### config.mk
export PLATFORM = asap7
export DESIGN_NAME = seg7_scan_driver
export DESIGN_NICKNAME = d
export VERILOG_FILES = /design/src/rtl/seg7_pkg.sv /design/src/rtl/seg7_hex_decode.sv /design/src/rtl/seg7_scan_driver.sv
export SDC_FILE = /design/constraint.sdc
export NUM_CORES = 1
export LEC_CHECK = 0
export BUFFER_PORTS_ARGS = -buffer_cell BUFx4_ASAP7_75t_R
export CAP_MARGIN = 20
export CELL_PAD_IN_SITES_DETAIL_PLACEMENT = 0
export CELL_PAD_IN_SITES_GLOBAL_PLACEMENT = 2
export CORE_MARGIN = 1.2
export CORE_UTILIZATION = 36
export CORNER = BC
export CTS_CLUSTER_DIAMETER = 40
export DETAILED_ROUTE_END_ITERATION = 8
export PLACE_DENSITY_LB_ADDON = 0.1
export SETUP_SLACK_MARGIN = 10.0
export SYNTH_ARGS = -nofsm -noshare
export SYNTH_HDL_FRONTEND = slang
export SYNTH_SLANG_ARGS = --single-unit
### constraint.sdc
# times in ps, capacitances in fF
create_clock -name clk -period 210 [get_ports clk]
set_input_delay 63 -clock clk [delete_from_list [all_inputs] [get_ports clk]]
set_output_delay 63 -clock clk [all_outputs]
set_load 1 [all_outputs]
### src/rtl/seg7_pkg.sv
// Shared 7-segment definitions: active-low glyph codes in {g,f,e,d,c,b,a} order
// plus the nibble-to-glyph decode used by every display block.
package seg7_pkg;

    localparam logic [6:0] SEG_0     = 7'h40;
    localparam logic [6:0] SEG_1     = 7'h79;
    localparam logic [6:0] SEG_2     = 7'h24;
    localparam logic [6:0] SEG_3     = 7'h30;
    localparam logic [6:0] SEG_4     = 7'h19;
    localparam logic [6:0] SEG_5     = 7'h12;
    localparam logic [6:0] SEG_6     = 7'h02;
    localparam logic [6:0] SEG_7     = 7'h78;
    localparam logic [6:0] SEG_8     = 7'h00;
    localparam logic [6:0] SEG_9     = 7'h10;
    localparam logic [6:0] SEG_A     = 7'h08;
    localparam logic [6:0] SEG_B     = 7'h03;
    localparam logic [6:0] SEG_C     = 7'h46;
    localparam logic [6:0] SEG_D     = 7'h21;
    localparam logic [6:0] SEG_E     = 7'h06;
    localparam logic [6:0] SEG_F     = 7'h0E;
    localparam logic [6:0] SEG_BLANK = 7'h7F;

    function automatic logic [6:0] seg7_decode(input logic [3:0] nibble);
        logic [6:0] glyph;
        case (nibble)
            4'h0:    glyph = SEG_0;
            4'h1:    glyph = SEG_1;
            4'h2:    glyph = SEG_2;
            4'h3:    glyph = SEG_3;
            4'h4:    glyph = SEG_4;
            4'h5:    glyph = SEG_5;
            4'h6:    glyph = SEG_6;
            4'h7:    glyph = SEG_7;
            4'h8:    glyph = SEG_8;
            4'h9:    glyph = SEG_9;
            4'hA:    glyph = SEG_A;
            4'hB:    glyph = SEG_B;
            4'hC:    glyph = SEG_C;
            4'hD:    glyph = SEG_D;
            4'hE:    glyph = SEG_E;
            4'hF:    glyph = SEG_F;
            default: glyph = SEG_BLANK;
        endcase
        return glyph;
    endfunction

endpackage

### src/rtl/seg7_hex_decode.sv
// Combinational single-digit decoder; in decimal mode nibbles above 9 are
// reported as blank so the caller can also suppress the decimal point.
module seg7_hex_decode
    import seg7_pkg::*;
(
    input  logic [3:0] nibble,
    input  logic       hex_mode,
    output logic [6:0] seg,
    output logic       blank
);

    // Glyph lookup with decimal-mode suppression
    always_comb begin
        blank = 1'b0;
        seg   = SEG_BLANK;
        if (!hex_mode && (nibble > 4'd9)) begin
            blank = 1'b1;
            seg   = SEG_BLANK;
        end else begin
            blank = 1'b0;
            seg   = seg7_decode(nibble);
        end
    end

endmodule

### src/rtl/seg7_scan_driver.sv
// Time-multiplexed N-digit 7-segment driver: double-buffered value, per-digit
// dp/blink, leading-zero blanking and an anode-off guard band at each slot start.
module seg7_scan_driver
    import seg7_pkg::*;
#(
    parameter int DIGITS       = 4,
    parameter int SCAN_DIV     = 50000,
    parameter int BLANK_CYC    = 8,
    parameter int BLINK_FRAMES = 64
) (
    input  logic                  clk,
    input  logic                  rst_n,
    input  logic                  load,
    input  logic [4*DIGITS-1:0]   value,
    input  logic [DIGITS-1:0]     dp_in,
    input  logic [DIGITS-1:0]     blink_en,
    input  logic                  hex_mode,
    input  logic                  lz_blank,
    output logic [6:0]            seg,
    output logic                  dp,
    output logic [DIGITS-1:0]     an,
    output logic                  frame_tick
);

    localparam int PW = (SCAN_DIV > 1) ? $clog2(SCAN_DIV) : 1;
    localparam int IW = (DIGITS > 1) ? $clog2(DIGITS) : 1;
    localparam int FW = (BLINK_FRAMES > 1) ? $clog2(BLINK_FRAMES) : 1;

    logic [PW-1:0]         presc_q, presc_d;
    logic [IW-1:0]         idx_q, idx_d;
    logic [FW-1:0]         frame_q, frame_d;
    logic                  blink_q, blink_d;
    logic [4*DIGITS-1:0]   pend_val_q, pend_val_d, act_val_q, act_val_d;
    logic [DIGITS-1:0]     pend_dp_q, pend_dp_d, act_dp_q, act_dp_d;
    logic [DIGITS-1:0]     pend_blk_q, pend_blk_d, act_blk_q, act_blk_d;
    logic [6:0]            seg_q, seg_d;
    logic                  dp_q, dp_d;
    logic [DIGITS-1:0]     an_q, an_d;
    logic                  tick_q, tick_d;

    logic                  slot_end, wrap;
    logic [3:0]            cur_nib;
    logic                  cur_dp, cur_blk, cur_zero;
    logic [DIGITS-1:0]     zero_from;
    logic [6:0]            dec_seg;
    logic                  dec_blank;

    seg7_hex_decode u_dec (
        .nibble   (cur_nib),
        .hex_mode (hex_mode),
        .seg      (dec_seg),
        .blank    (dec_blank)
    );

    // Scan timing, buffer transfer and blink phase
    always_comb begin
        slot_end   = (presc_q == PW'(SCAN_DIV - 1));
        wrap       = slot_end && (idx_q == IW'(DIGITS - 1));
        presc_d    = slot_end ? '0 : presc_q + PW'(1);
        idx_d      = idx_q;
        frame_d    = frame_q;
        blink_d    = blink_q;
        pend_val_d = load ? value    : pend_val_q;
        pend_dp_d  = load ? dp_in    : pend_dp_q;
        pend_blk_d = load ? blink_en : pend_blk_q;
        act_val_d  = act_val_q;
        act_dp_d   = act_dp_q;
        act_blk_d  = act_blk_q;
        if (slot_end) begin
            idx_d = wrap ? '0 : idx_q + IW'(1);
        end else begin
            idx_d = idx_q;
        end
        if (wrap) begin
            // A load on the boundary cycle bypasses pending so it shows this frame
            act_val_d = pend_val_d;
            act_dp_d  = pend_dp_d;
            act_blk_d = pend_blk_d;
            if (frame_q == FW'(BLINK_FRAMES - 1)) begin
                frame_d = '0;
                blink_d = ~blink_q;
            end else begin
                frame_d = frame_q + FW'(1);
                blink_d = blink_q;
            end
        end else begin
            act_val_d = act_val_q;
        end
    end

    // Current-digit selection, leading-zero detection and pin values
    always_comb begin
        logic above;
        above    = 1'b1;
        cur_nib  = 4'h0;
        cur_dp   = 1'b0;
        cur_blk  = 1'b0;
        cur_zero = 1'b0;
        zero_from = '0;
        an_d     = '1;
        for (int k = DIGITS - 1; k >= 0; k--) begin
            above        = above && (act_val_q[4*k +: 4] == 4'h0);
            zero_from[k] = above;
        end
        for (int k = 0; k < DIGITS; k++) begin
            if (IW'(k) == idx_q) begin
                cur_nib  = act_val_q[4*k +: 4];
                cur_dp   = act_dp_q[k];
                cur_blk  = act_blk_q[k];
                cur_zero = zero_from[k];
                an_d[k]  = (presc_q < PW'(BLANK_CYC));
            end else begin
                an_d[k]  = 1'b1;
            end
        end
        if (dec_blank || (lz_blank && (idx_q != '0) && cur_zero) || (cur_blk && blink_q)) begin
            seg_d = SEG_BLANK;
            dp_d  = 1'b1;
        end else begin
            seg_d = dec_seg;
            dp_d  = ~cur_dp;
        end
        tick_d = wrap;
    end

    // State and output registers
    always_ff @(posedge clk) begin
        if (!rst_n) begin
            presc_q    <= '0;
            idx_q      <= '0;
            frame_q    <= '0;
            blink_q    <= 1'b0;
            pend_val_q <= '0;
            pend_dp_q  <= '0;
            pend_blk_q <= '0;
            act_val_q  <= '0;
            act_dp_q   <= '0;
            act_blk_q  <= '0;
            seg_q      <= SEG_BLANK;
            dp_q       <= 1'b1;
            an_q       <= '1;
            tick_q     <= 1'b0;
        end else begin
            presc_q    <= presc_d;
            idx_q      <= idx_d;
            frame_q    <= frame_d;
            blink_q    <= blink_d;
            pend_val_q <= pend_val_d;
            pend_dp_q  <= pend_dp_d;
            pend_blk_q <= pend_blk_d;
            act_val_q  <= act_val_d;
            act_dp_q   <= act_dp_d;
            act_blk_q  <= act_blk_d;
            seg_q      <= seg_d;
            dp_q       <= dp_d;
            an_q       <= an_d;
            tick_q     <= tick_d;
        end
    end

    assign seg        = seg_q;
    assign dp         = dp_q;
    assign an         = an_q;
    assign frame_tick = tick_q;

endmodule
==> metrics.txt, run 1 <==
Final Hold Vio Count 0; logic gate share of total power around 7.5%; I/O Buffers 41; Peak VDD IR roughly 0.0052 V; # H-tree levels 3; r2r setup slk about 8.7 ps; Clk Latency, worst-skew pair roughly 49 ps; CTS tree done; status completed; first-pass GRT wire length 1.74 mm; grt total ovfl 0; hold path depth 3; Pwr Density between 15,000 and 20,000 nW/um^2; Bufs and invs on worst path 2; vias per cell 6.56; top-area cell type share of the netlist area between 40 and 50%; M2 wire length roughly 460 um; Synth Net Count ~450; total of fill cells in the finished design 787; CP startpoint kind register; M3 routed WL about 520 um; Synth Register Bits 86; Hold WC Path Type input pin to register; antenna diode count 0; final setup margin about 8.7 ps; M4 routed WL around 41 um; clock buffer depth 2; I/O pin total 42; area grow syn2layout 18.6%; first-pass iteration count of the detailed router 2; # DRC 0; Die W approximately 15 um; Mapped Cells between 400 and 500; Slew Limit Fails 0; dominant cells by area after synthesis DFFHQNx1 43%, AND2x2 7.0%, OA211x2 6.9%; Int Pwr 912 uW; Worst-path clk slew around 20 ps; CP required between 200 and 300 ps; hpwl dp slightly below 800 um; Final TNS setup 0 ps; Setup-failing EPs final 0; Post-Route WL between 1 and 1.5 mm; CP Class register to register; worst-margin pin slew between 60 and 70 ps; register area about 25 um^2; via count between 3,000 and 4,000; CP endpoint kind register; Initial Utilization about 37%; CP peak stage delay between 40 and 50 ps; CTS sink cnt 86; pre-CTS setup slack ~6 ps; Reg-to-Reg End act_val_q[5]; vias in the first global route 3,702; Root Buffer BUFx4; LEAKAGE between 0.04 and 0.05 uW; clk_skew roughly 3.6 ps; pin count of the biggest net entering global routing slightly above 60; critical path's top delay family simple AND/OR/NAND/NOR gates; max-cap violations 0; die height roughly 15 um; Starting DRT DRC Count 96; Rel. slew slack roughly 80%; post-synthesis sequential area ratio 42.7%; Netlist cell types 31; area of the multi-input gates slightly above 30 um^2; Synth area leader DFFHQNx1; RSZ-0062 raised after global routing yes; nets@finish between 500 and 600; Core Rows 46; Flop pwr share 53.3%; Post-Synthesis Cell Area 58.8 um^2; Hold EP seg[0]; NetSw approximately 270 uW; final period utilization roughly 96%; die area about 230 um^2; Core Region about 160 um^2; R2R Path Start presc_q[0]; CTS buffer count 9; Switching Share between 20% and 30%; gpl congestion around 0.52; critical path peak fanout 8; hold buffer count at cts 0; syn_area_per_cell ~0.14 um^2; R2R depth 7; Final Critical Period around 200 ps; Clk network pwr share between 30% and 40%; share of layout cells above drive strength 1 43.8%; worst path cell trace OR4x1 > OR3x1 > OR3x1 > BUFx6f > BUFx6f > NAND2x1 > OA211x2; GRT Total Usage just under 6%; Fmax between 4000 and 5000 MHz; WL/cell approximately 1.8 um; Worst path slowest cell DFFHQNx2; hold wc startpoint hex_mode; Final ANT Viol Nets 0; Synth Warn # 1; CP arrival around 240 ps; WHS 36.3 ps
[synthesized netlist by cell type]
library cell / number
AO211x2: 11
INVx1: 22
BUFx6f: 2
NOR3x1: 1
AO31x2: 1
AO21x1: 33
BUFx3: 7
AND4x1: 5
NAND2x1: 42
OAI21x1: 8
AND3x1: 15
OR4x1: 7
NOR2x1: 28
AND5x1: 4
OR3x1: 12
AND2x2: 47
AOI211x1: 8
OA21x2: 5
AO22x1: 1
NAND3x1: 1
AOI21x1: 3
AND3x2: 1
OA211x2: 35
AOI22x1: 1
AO221x1: 3
DFFHQNx1: 86
OR5x1: 4
XOR2x2: 5
OR2x2: 9
BUFx2: 17
XNOR2x2: 1
[cells in the final DEF (no fill, tap or decap), types with 4 or more instances in the layout]
cell type | synthesis | routed
BUFx3 | 7 | 24
AO21x1 | 33 | 33
AO211x2 | 11 | 11
INVx1 | 22 | 20
BUFx4 | 0 | 50
OA211x2 | 35 | 35
NAND2x1 | 42 | 39
NOR2x1 | 28 | 27
OR4x1 | 7 | 7
AND2x2 | 47 | 47
AOI211x1 | 8 | 8
OAI21x1 | 8 | 8
AND5x1 | 4 | 4
OR3x1 | 12 | 12
BUFx4f | 0 | 4
XOR2x2 | 5 | 5
OR2x2 | 9 | 9
OA21x2 | 5 | 5
AND3x1 | 15 | 15
DFFHQNx1 | 86 | 85
BUFx6f | 2 | 8
AND4x1 | 5 | 5
[tightest hold or removal path: cells and delay by family]
| family | cells | cell delay [ps] |
|---|---|---|
| AOI/OAI and AO/OA | 2 | 20 |
| buffers and inverters | 1 | 16 |
[power groups by stage]
stage / clock network, uW / logic, uW / registers [uW]
2_1_floorplan: 0 / 56.1 / 657
3_3_place_gp: 0 / 89.9 / 656
3_5_place_dp: 0 / 89.7 / 656
4_1_cts: 473 / 90.1 / 632
5_1_grt: 491 / 94.5 / 632
6_report: 464 / 89.5 / 632
[flip-flops by register name, summed over array words and instances (netlist names), 2 cells and up]
| register | cells |
|---|---|
| act_val_q | 16 |
| presc_q | 16 |
| frame_q | 6 |
| pend_val_q | 16 |
| an | 4 |
| act_dp_q | 4 |
| act_blk_q | 4 |
| seg | 7 |
| pend_blk_q | 4 |
| idx_q | 2 |
| pend_dp_q | 4 |
[per-layer routing]
| metal | track usage, % | vias up | share of wire (%) |
|---|---|---|---|
| M7 | 0 | - | 0 |
| M6 | 0 | 0 | 0 |
| M5 | 2.53 | 0 | 3.7 |
| M4 | 1.43 | 40 | 3.9 |
| M3 | 11.7 | 101 | 49 |
| M2 | 12.9 | 2084 | 43 |
| M1 | - | 1602 | - |
[final cells by class]
cell class,count,share of cell area [%]
Clock buffer,14,2.72
Inverter,22,1.46
Multi-Input combinational cell,291,44.3
Clock inverter,2,0.314
Timing Repair Buffer,76,11.4
Tap cell,92,3.85
Sequential cell,86,36.0
[worst max path at each step]
stage                     from            end  cells after the start
floorplan           presc_q[0]    presc_q[15]                      6
global placement      idx_q[0]         seg[2]                      5
detailed placement  presc_q[3]  act_val_q[13]                      7
CTS                 presc_q[0]   act_val_q[9]                      7
global route        presc_q[0]   act_val_q[3]                      7
finish              presc_q[0]   act_val_q[5]                      7
[what timing repair did]
action,in CTS,in global routing
setup buffers,1,0
endpoints found under the hold margin,0,0
resized for setup,2,11
pin swaps,4,6
setup endpoints to repair,13,33
gates cloned,0,0
[cell families after synthesis]
family	after synthesis	share of synthesized area, %
xor+xnor	6	1.64
buf+inv	48	5.28
compound gates	109	23.3
flops	86	42.7
simple gates	176	27.2
[stage by stage]
| step | utilization [%] | power (uW) | std cells | cell area (um^2) |
|---|---|---|---|---|
| 2_1_floorplan | - | 713 | 425 | 58.9 |
| 3_3_place_gp | 42.5 | 746 | 566 | 67.0 |
| 3_5_place_dp | 42.5 | 746 | 566 | 67.0 |
| 4_1_cts | 44.0 | 1200 | 583 | 69.3 |
| 5_1_grt | 44.2 | 1220 | 583 | 69.7 |
| 6_report | 44.2 | 1190 | 583 | 69.7 |
(Power assumes the default switching activity.)
==> inputs of run 2 (changes only) <==
--- a/config.mk
+++ b/config.mk
@@ -9,8 +9,7 @@
 export CAP_MARGIN = 20
 export CELL_PAD_IN_SITES_DETAIL_PLACEMENT = 0
 export CELL_PAD_IN_SITES_GLOBAL_PLACEMENT = 2
-export CORE_MARGIN = 1.2
-export CORE_UTILIZATION = 36
+export CORE_UTILIZATION = 35
 export CORNER = BC
 export CTS_CLUSTER_DIAMETER = 40
 export DETAILED_ROUTE_END_ITERATION = 8
@@ -18,4 +17,6 @@
 export SETUP_SLACK_MARGIN = 10.0
 export SYNTH_ARGS = -nofsm -noshare
 export SYNTH_HDL_FRONTEND = slang
+export SYNTH_HIERARCHICAL = 1
+export SYNTH_MINIMUM_KEEP_SIZE = 0
 export SYNTH_SLANG_ARGS = --single-unit
==> metrics.txt, run 2 <==
Slew Limit Fails 0 (unchanged); synth cell count leaders 86 x DFFHQNx1, 51 x AO21x1, 41 x INVx1 (was 86 x DFFHQNx1, 47 x AND2x2, 42 x NAND2x1); largest registers act_val_q: 16 flops, pend_val_q: 16 flops, presc_q: 16 flops (unchanged); M2 wire length 506 um (was 455 um); die area 229 um^2 (was 230 um^2); Setup-failing EPs final 8 (was 0); CP endpoint kind register (unchanged); post-synthesis sequential area ratio 41.5% (was 42.7%); hold path depth 1 (was 3); CTS tree done (unchanged); max-cap violations 0 (unchanged); Netlist cell types 32 (was 31); Reg-to-Reg End seg[6] (was act_val_q[5]); Root Buffer BUFx4 (unchanged); nets@finish 579 (was 515); most frequent cell after synthesis DFFHQNx1 (unchanged); via count 4,290 (was 3,827); share of layout cells above drive strength 1 41.8% (was 43.8%); Post-synth ARST share 0% (unchanged); dominant cells by area after synthesis DFFHQNx1 42%, AO21x1 7.4%, OA211x2 7.1% (was DFFHQNx1 43%, AND2x2 7.0%, OA211x2 6.9%); grt total ovfl 0 (unchanged); vias in the first global route 4,072 (was 3,702); CP startpoint kind register (unchanged); Hold WC Path Type register to register (was input pin to register); Final Hold Vio Count 0 (unchanged); Core Region 169 um^2 (was 158 um^2); pin count of the biggest net entering global routing 27 (was 61); Final Critical Period 219 ps (was 201 ps); Rel. slew slack 80.0% (was 80.5%); Clk Latency, worst-skew pair 49 ps (about the same); syn_area_per_cell 0.126 um^2 (was 0.138 um^2); WL/cell 1.84 um (was 1.81 um); status complete, but fails checks (was completed); WHS 38.1 ps (was 36.3 ps); first-pass GRT wire length 1.96 mm (was 1.74 mm); Post-DP Area 69.1 um^2 (was 67.0 um^2); Initial Utilization 35.6% (was 37.3%); most common library cell in the layout ignoring fill and taps DFFHQNx1 (unchanged); RSZ-0062 raised after global routing yes (unchanged); ys flop type DFFHQNx1 (unchanged); # DRC 0 (unchanged); Synth Register Bits 86 (unchanged); CTS buffer count 9 (unchanged); Synth Net Count 507 (was 454); M4 routed WL 62 um (was 41 um); final instance area 72.4 um^2 (was 69.7 um^2); LEAKAGE 0.0534 uW (was 0.0483 uW); final period utilization 104% (was 95.9%); Synth Warn # 33 (was 1); Hold EP frame_q[4] (was seg[0]); hpwl dp 879 um (was 772 um); Starting DRT DRC Count 74 (was 96); gpl congestion 0.549 (was 0.517); worst-margin pin slew 63.9 ps (was 62.3 ps); Fmax 4560 MHz (was 4970 MHz); r2r setup slk -9 ps (was 9 ps); I/O pin total 42 (unchanged); GRT Total Usage 6.69% (was 5.87%); first-pass iteration count of the detailed router 4 (was 2); hold buffer count at cts 0 (unchanged); most frequent cells in the layout 86 x DFFHQNx1, 50 x BUFx4, 47 x AO21x1 (was 85 x DFFHQNx1, 50 x BUFx4, 47 x AND2x2); area grow syn2layout 19.9% (was 18.6%); M3 routed WL 589 um (was 516 um); clock buffer depth 2 (unchanged); Peak VDD IR 0.00395 V (was 0.00516 V); CTS sink cnt 86 (unchanged); R2R Path Start idx_q[0] (was presc_q[0]); Synth area leader DFFHQNx1 (unchanged); Worst-path clk slew 20 ps (about the same); violated checks negative setup slack; CP arrival 266 ps (was 242 ps); I/O Buffers 41 (unchanged); vias per cell 6.59 (was 6.56); Die W 15.1 um (was 15.2 um); total of fill cells in the finished design 890 (was 787); Mapped Cells 478 (was 425); R2R depth 9 (was 7); # H-tree levels 3 (unchanged); antenna diode count 0 (unchanged); CP Class register to register (unchanged); critical path peak fanout 8 (unchanged); CP required 257 ps (was 251 ps); Core Rows 48 (was 46); top-area cell type share of the netlist area 41.5% (was 42.7%); hold wc startpoint frame_q[4] (was hex_mode); Final ANT Viol Nets 0 (unchanged); clk_skew 3.52 ps (was 3.61 ps); Post-Route WL 1.20 mm (was 1.05 mm); die height 15.1 um (was 15.2 um); final setup margin -9.23 ps (was 8.66 ps); Pwr Density 15,800 nW/um^2 (was 17,000 nW/um^2); Post-Synthesis Cell Area 60.4 um^2 (was 58.8 um^2)
[run 2: cell count changes in the layout (fill, tap and decap cells not counted), moves of 14 or more]
cell | before | now
AND2x2 | 47 | 33
AO21x1 | 33 | 47
BUFx3 | 24 | 41
INVx1 | 20 | 40
NAND2x1 | 39 | 24
OA21x2 | 5 | 24
[run 2: area by class of cell]
class,count,area (um^2),area share [%]
Clock buffer,13,1.62,2.24
Clock inverter,3,0.292,0.403
Inverter,43,1.98,2.74
Multi-Input combinational cell,316,31.0,42.8
Sequential cell,86,25.1,34.6
Tap cell,96,2.80,3.87
Timing Repair Buffer,94,9.61,13.3
[run 2: cell families after synthesis]
kind of cell / Yosys count / synth area share, %
compound gates: 133 / 23.1
simple gates: 178 / 26.8
xor+xnor: 3 / 0.797
buf+inv: 78 / 7.80
flops: 86 / 41.5
[run 2: worst max path at each step]
stage          depth (start not counted)      from  slack (ps)      to
2_1_floorplan                         12  idx_q[0]         -43      dp
3_3_place_gp                           9  idx_q[0]         -14  seg[2]
3_5_place_dp                           9  idx_q[0]         -19  seg[6]
4_1_cts                                9  idx_q[0]          -9  seg[6]
5_1_grt                                9  idx_q[0]         -15  seg[6]
6_report                               9  idx_q[0]          -9  seg[6]
[run 2: layer usage]
| layer | track usage, % | up-vias | part of all wire (%) |
|---|---|---|---|
| M3 | 13.3 | 165 | 49 |
| M4 | 1.59 | 41 | 5.2 |
| M7 | 0 | - | 0 |
| M1 | - | 1795 | - |
| M5 | 2.47 | 0 | 3.2 |
| M2 | 15.2 | 2289 | 42 |
| M6 | 0 | 0 | 0 |
[run 2: per-stage QoR]
step | TNS (ps) | cells | util (%) | total power (uW) | setup WS [ps]
2_1_floorplan | -336 | 478 | - | 716 | -42.8
3_3_place_gp | -183 | 625 | 40.8 | 744 | -14.3
3_5_place_dp | -216 | 625 | 40.8 | 745 | -18.5
4_1_cts | -62.6 | 647 | 42.4 | 1160 | -8.94
5_1_grt | -112 | 651 | 42.7 | 1180 | -15.2
6_report | -65.2 | 651 | 42.7 | 1150 | -9.23
[run 2: worst max-delay path, stage by stage (launching register included)]
cell and delay, ps:
DFFHQNx1 47, BUFx6f 18, NAND2x2 5, OA211x2 25, AO21x2 21, AND2x4 15, OA21x2 11, OR2x2 16
AO221x2 34, OR3x1 23
[run 2: where the power goes]
group	switching (uW)	total (uW)	internal [uW]
sequential	6.06	632	626
clock	225	425	200
combinational	36.7	88.3	51.5
[run 2: timing repair]
item	CTS	global route
gates cloned	4	0
pin swaps	6	15
setup buffers	2	4
endpoints found under the setup margin	27	11
gates resized for setup	13	4
==> inputs of run 3 (changes only) <==
--- a/config.mk
+++ b/config.mk
@@ -9,14 +9,13 @@
 export CAP_MARGIN = 20
 export CELL_PAD_IN_SITES_DETAIL_PLACEMENT = 0
 export CELL_PAD_IN_SITES_GLOBAL_PLACEMENT = 2
-export CORE_UTILIZATION = 35
+export CORE_UTILIZATION = 36
 export CORNER = BC
 export CTS_CLUSTER_DIAMETER = 40
 export DETAILED_ROUTE_END_ITERATION = 8
 export PLACE_DENSITY_LB_ADDON = 0.1
+export RECOVER_POWER = 25
 export SETUP_SLACK_MARGIN = 10.0
 export SYNTH_ARGS = -nofsm -noshare
 export SYNTH_HDL_FRONTEND = slang
-export SYNTH_HIERARCHICAL = 1
-export SYNTH_MINIMUM_KEEP_SIZE = 0
 export SYNTH_SLANG_ARGS = --single-unit
==> metrics.txt, run 3 (synthesized netlist as in run 1, its figures left out) <==
GRT Total Usage 6.25% (was 6.69%); share of layout cells above drive strength 1 45.9% (was 41.8%); Die W 14.8 um (was 15.1 um); Rel. slew slack 82.4% (was 80.0%); die area 218 um^2 (was 229 um^2); # H-tree levels 3 (unchanged); via count 3,873 (was 4,290); CP required 251 ps (was 257 ps); Core Rows 47 (was 48); most frequent cells in the layout 84 x DFFHQNx1, 50 x BUFx4, 47 x AND2x2 (was 86 x DFFHQNx1, 50 x BUFx4, 47 x AO21x1); gpl congestion 0.523 (was 0.549); vias per cell 6.47 (was 6.59); R2R depth 6 (was 9); Clk Latency, worst-skew pair 49 ps (about the same); M4 usage 1.66% (was 1.59%); antenna diode count 0 (unchanged); clock buffer depth 2 (unchanged); LEAKAGE 0.0495 uW (was 0.0534 uW); Post-DP Area 66.7 um^2 (was 69.1 um^2); status completed (was complete, but fails checks); area grow syn2layout 19.6% (was 19.9%); worst-margin pin slew 56.2 ps (was 63.9 ps); CP Class register to register (unchanged); Final TNS setup 0 ps (was -65.2 ps); nets@finish 529 (was 579); I/O pin total 42 (unchanged); Hold WC Path Type input pin to register (was register to register); GRT M3 Usage 11.9% (was 13.3%); final period utilization 97.0% (was 104%); largest registers act_val_q: 16 flops, pend_val_q: 16 flops, presc_q: 16 flops (unchanged); WL/cell 1.83 um (was 1.84 um); I/O Buffers 41 (unchanged); # DRC 0 (unchanged); CP startpoint kind register (unchanged); Fmax 4910 MHz (was 4560 MHz); Starting DRT DRC Count 51 (was 74); max-cap violations 0 (unchanged); critical path peak fanout 6 (was 8); Pwr Density 15,400 nW/um^2 (was 15,800 nW/um^2); first-pass iteration count of the detailed router 2 (was 4); post-layout util 43.5% (was 42.7%); pin count of the biggest net entering global routing 61 (was 27); hold path depth 3 (was 1); first-pass GRT wire length 1.71 mm (was 1.96 mm); hpwl dp 754 um (was 879 um); clk_skew 3.98 ps (was 3.52 ps); CTS sink cnt 86 (unchanged); die height 14.8 um (was 15.1 um); final instance area 70.3 um^2 (was 72.4 um^2); vias in the first global route 3,589 (was 4,072); Peak VDD IR 0.00357 V (was 0.00395 V); Final Critical Period 204 ps (was 219 ps); CTS tree done (unchanged); most common library cell in the layout ignoring fill and taps DFFHQNx1 (unchanged); Worst-path clk slew 21 ps (was 20 ps); Final ANT Viol Nets 0 (unchanged); Root Buffer BUFx4 (unchanged); CTS buffer count 9 (unchanged); Post-Route WL 1.10 mm (was 1.20 mm); CP arrival 245 ps (was 266 ps); Slew Limit Fails 0 (unchanged); gr busiest metal M2 (unchanged); Initial Utilization 36.4% (was 35.6%); grt M2 use 14.3% (was 15.2%); Core Region 162 um^2 (was 169 um^2); CP endpoint kind register (unchanged); Final Hold Vio Count 0 (unchanged); grt total ovfl 0 (unchanged); Setup-failing EPs final 0 (was 8); RSZ-0062 raised after global routing yes (unchanged)
==> run 3: cell types whose count changed in the layout (fill, tap and decap cells not counted), moves of 7 or more <==
cell	before	now
AO211x2	0	11
AND3x1	26	15
OA21x2	24	5
BUFx3	41	33
NAND2x1	24	38
NOR2x1	36	27
OR3x1	23	11
AOI211x1	0	8
AO21x1	47	33
AND2x2	33	47
INVx1	40	20
BUFx2	2	9
==> run 3: per-layer routing <==
| layer | wire, um | vias to the layer above |
|---|---|---|
| M7 | 0 | - |
| M6 | 0 | 0 |
| M5 | 40 | 0 |
| M4 | 46 | 34 |
| M3 | 514 | 117 |
| M2 | 495 | 2092 |
| M1 | - | 1630 |
==> run 3: final timing paths <==
| kind | startpoint | end | slack (ps) |
|---|---|---|---|
| worst min-delay path | hex_mode | seg[0] | 38 |
| worst max-delay path | presc_q[0] | frame_q[0] | 6 |
| worst min register to register | frame_q[3] | frame_q[3] | 48 |
| worst max register to register | presc_q[0] | frame_q[0] | 6 |
==> run 3: repair_timing <==
action,4_1_cts,5_1_grt
resized for setup,4,16
setup buffers,1,12
setup endpoints to repair,29,39
pin swaps,1,13
gates cloned,0,4
hold buffers,0,0
==> run 3: critical path, stage by stage, from the launching register on <==
cell and delay, ps:
DFFHQNx2 47, OR4x1 28, OR3x1 24, OR3x2 38
BUFx6f 21, XOR2x2 24, AND2x2 14
==> run 3: cell type report <==
class | instances | area [um^2]
Sequential cell | 86 | 25.1
Tap cell | 94 | 2.74
Inverter | 22 | 0.991
Clock buffer | 13 | 1.25
Fill cell | 856 | 91.4
Multi-Input combinational cell | 291 | 30.9
Timing Repair Buffer | 90 | 9.05
Clock inverter | 3 | 0.248
==> run 3: power breakdown <==
group	internal (uW)	switching, uW	total, uW
combinational	51.0	37.4	88.4
sequential	626	6.12	632
clock	141	218	359
total	818	261	1080
==> run 3: stage by stage <==
| stage | total power [uW] | hold slack, ps | std cells | setup slack, ps |
|---|---|---|---|---|
| 2_1_floorplan | 713 | 45.1 | 425 | -5.91 |
| 3_3_place_gp | 746 | 48.0 | 566 | 4.30 |
| 3_5_place_dp | 746 | 49.0 | 566 | 2.08 |
| 4_1_cts | 1090 | 35.7 | 583 | 8.48 |
| 5_1_grt | 1110 | 34.9 | 599 | 1.43 |
| 6_report | 1080 | 38.0 | 599 | 6.25 |
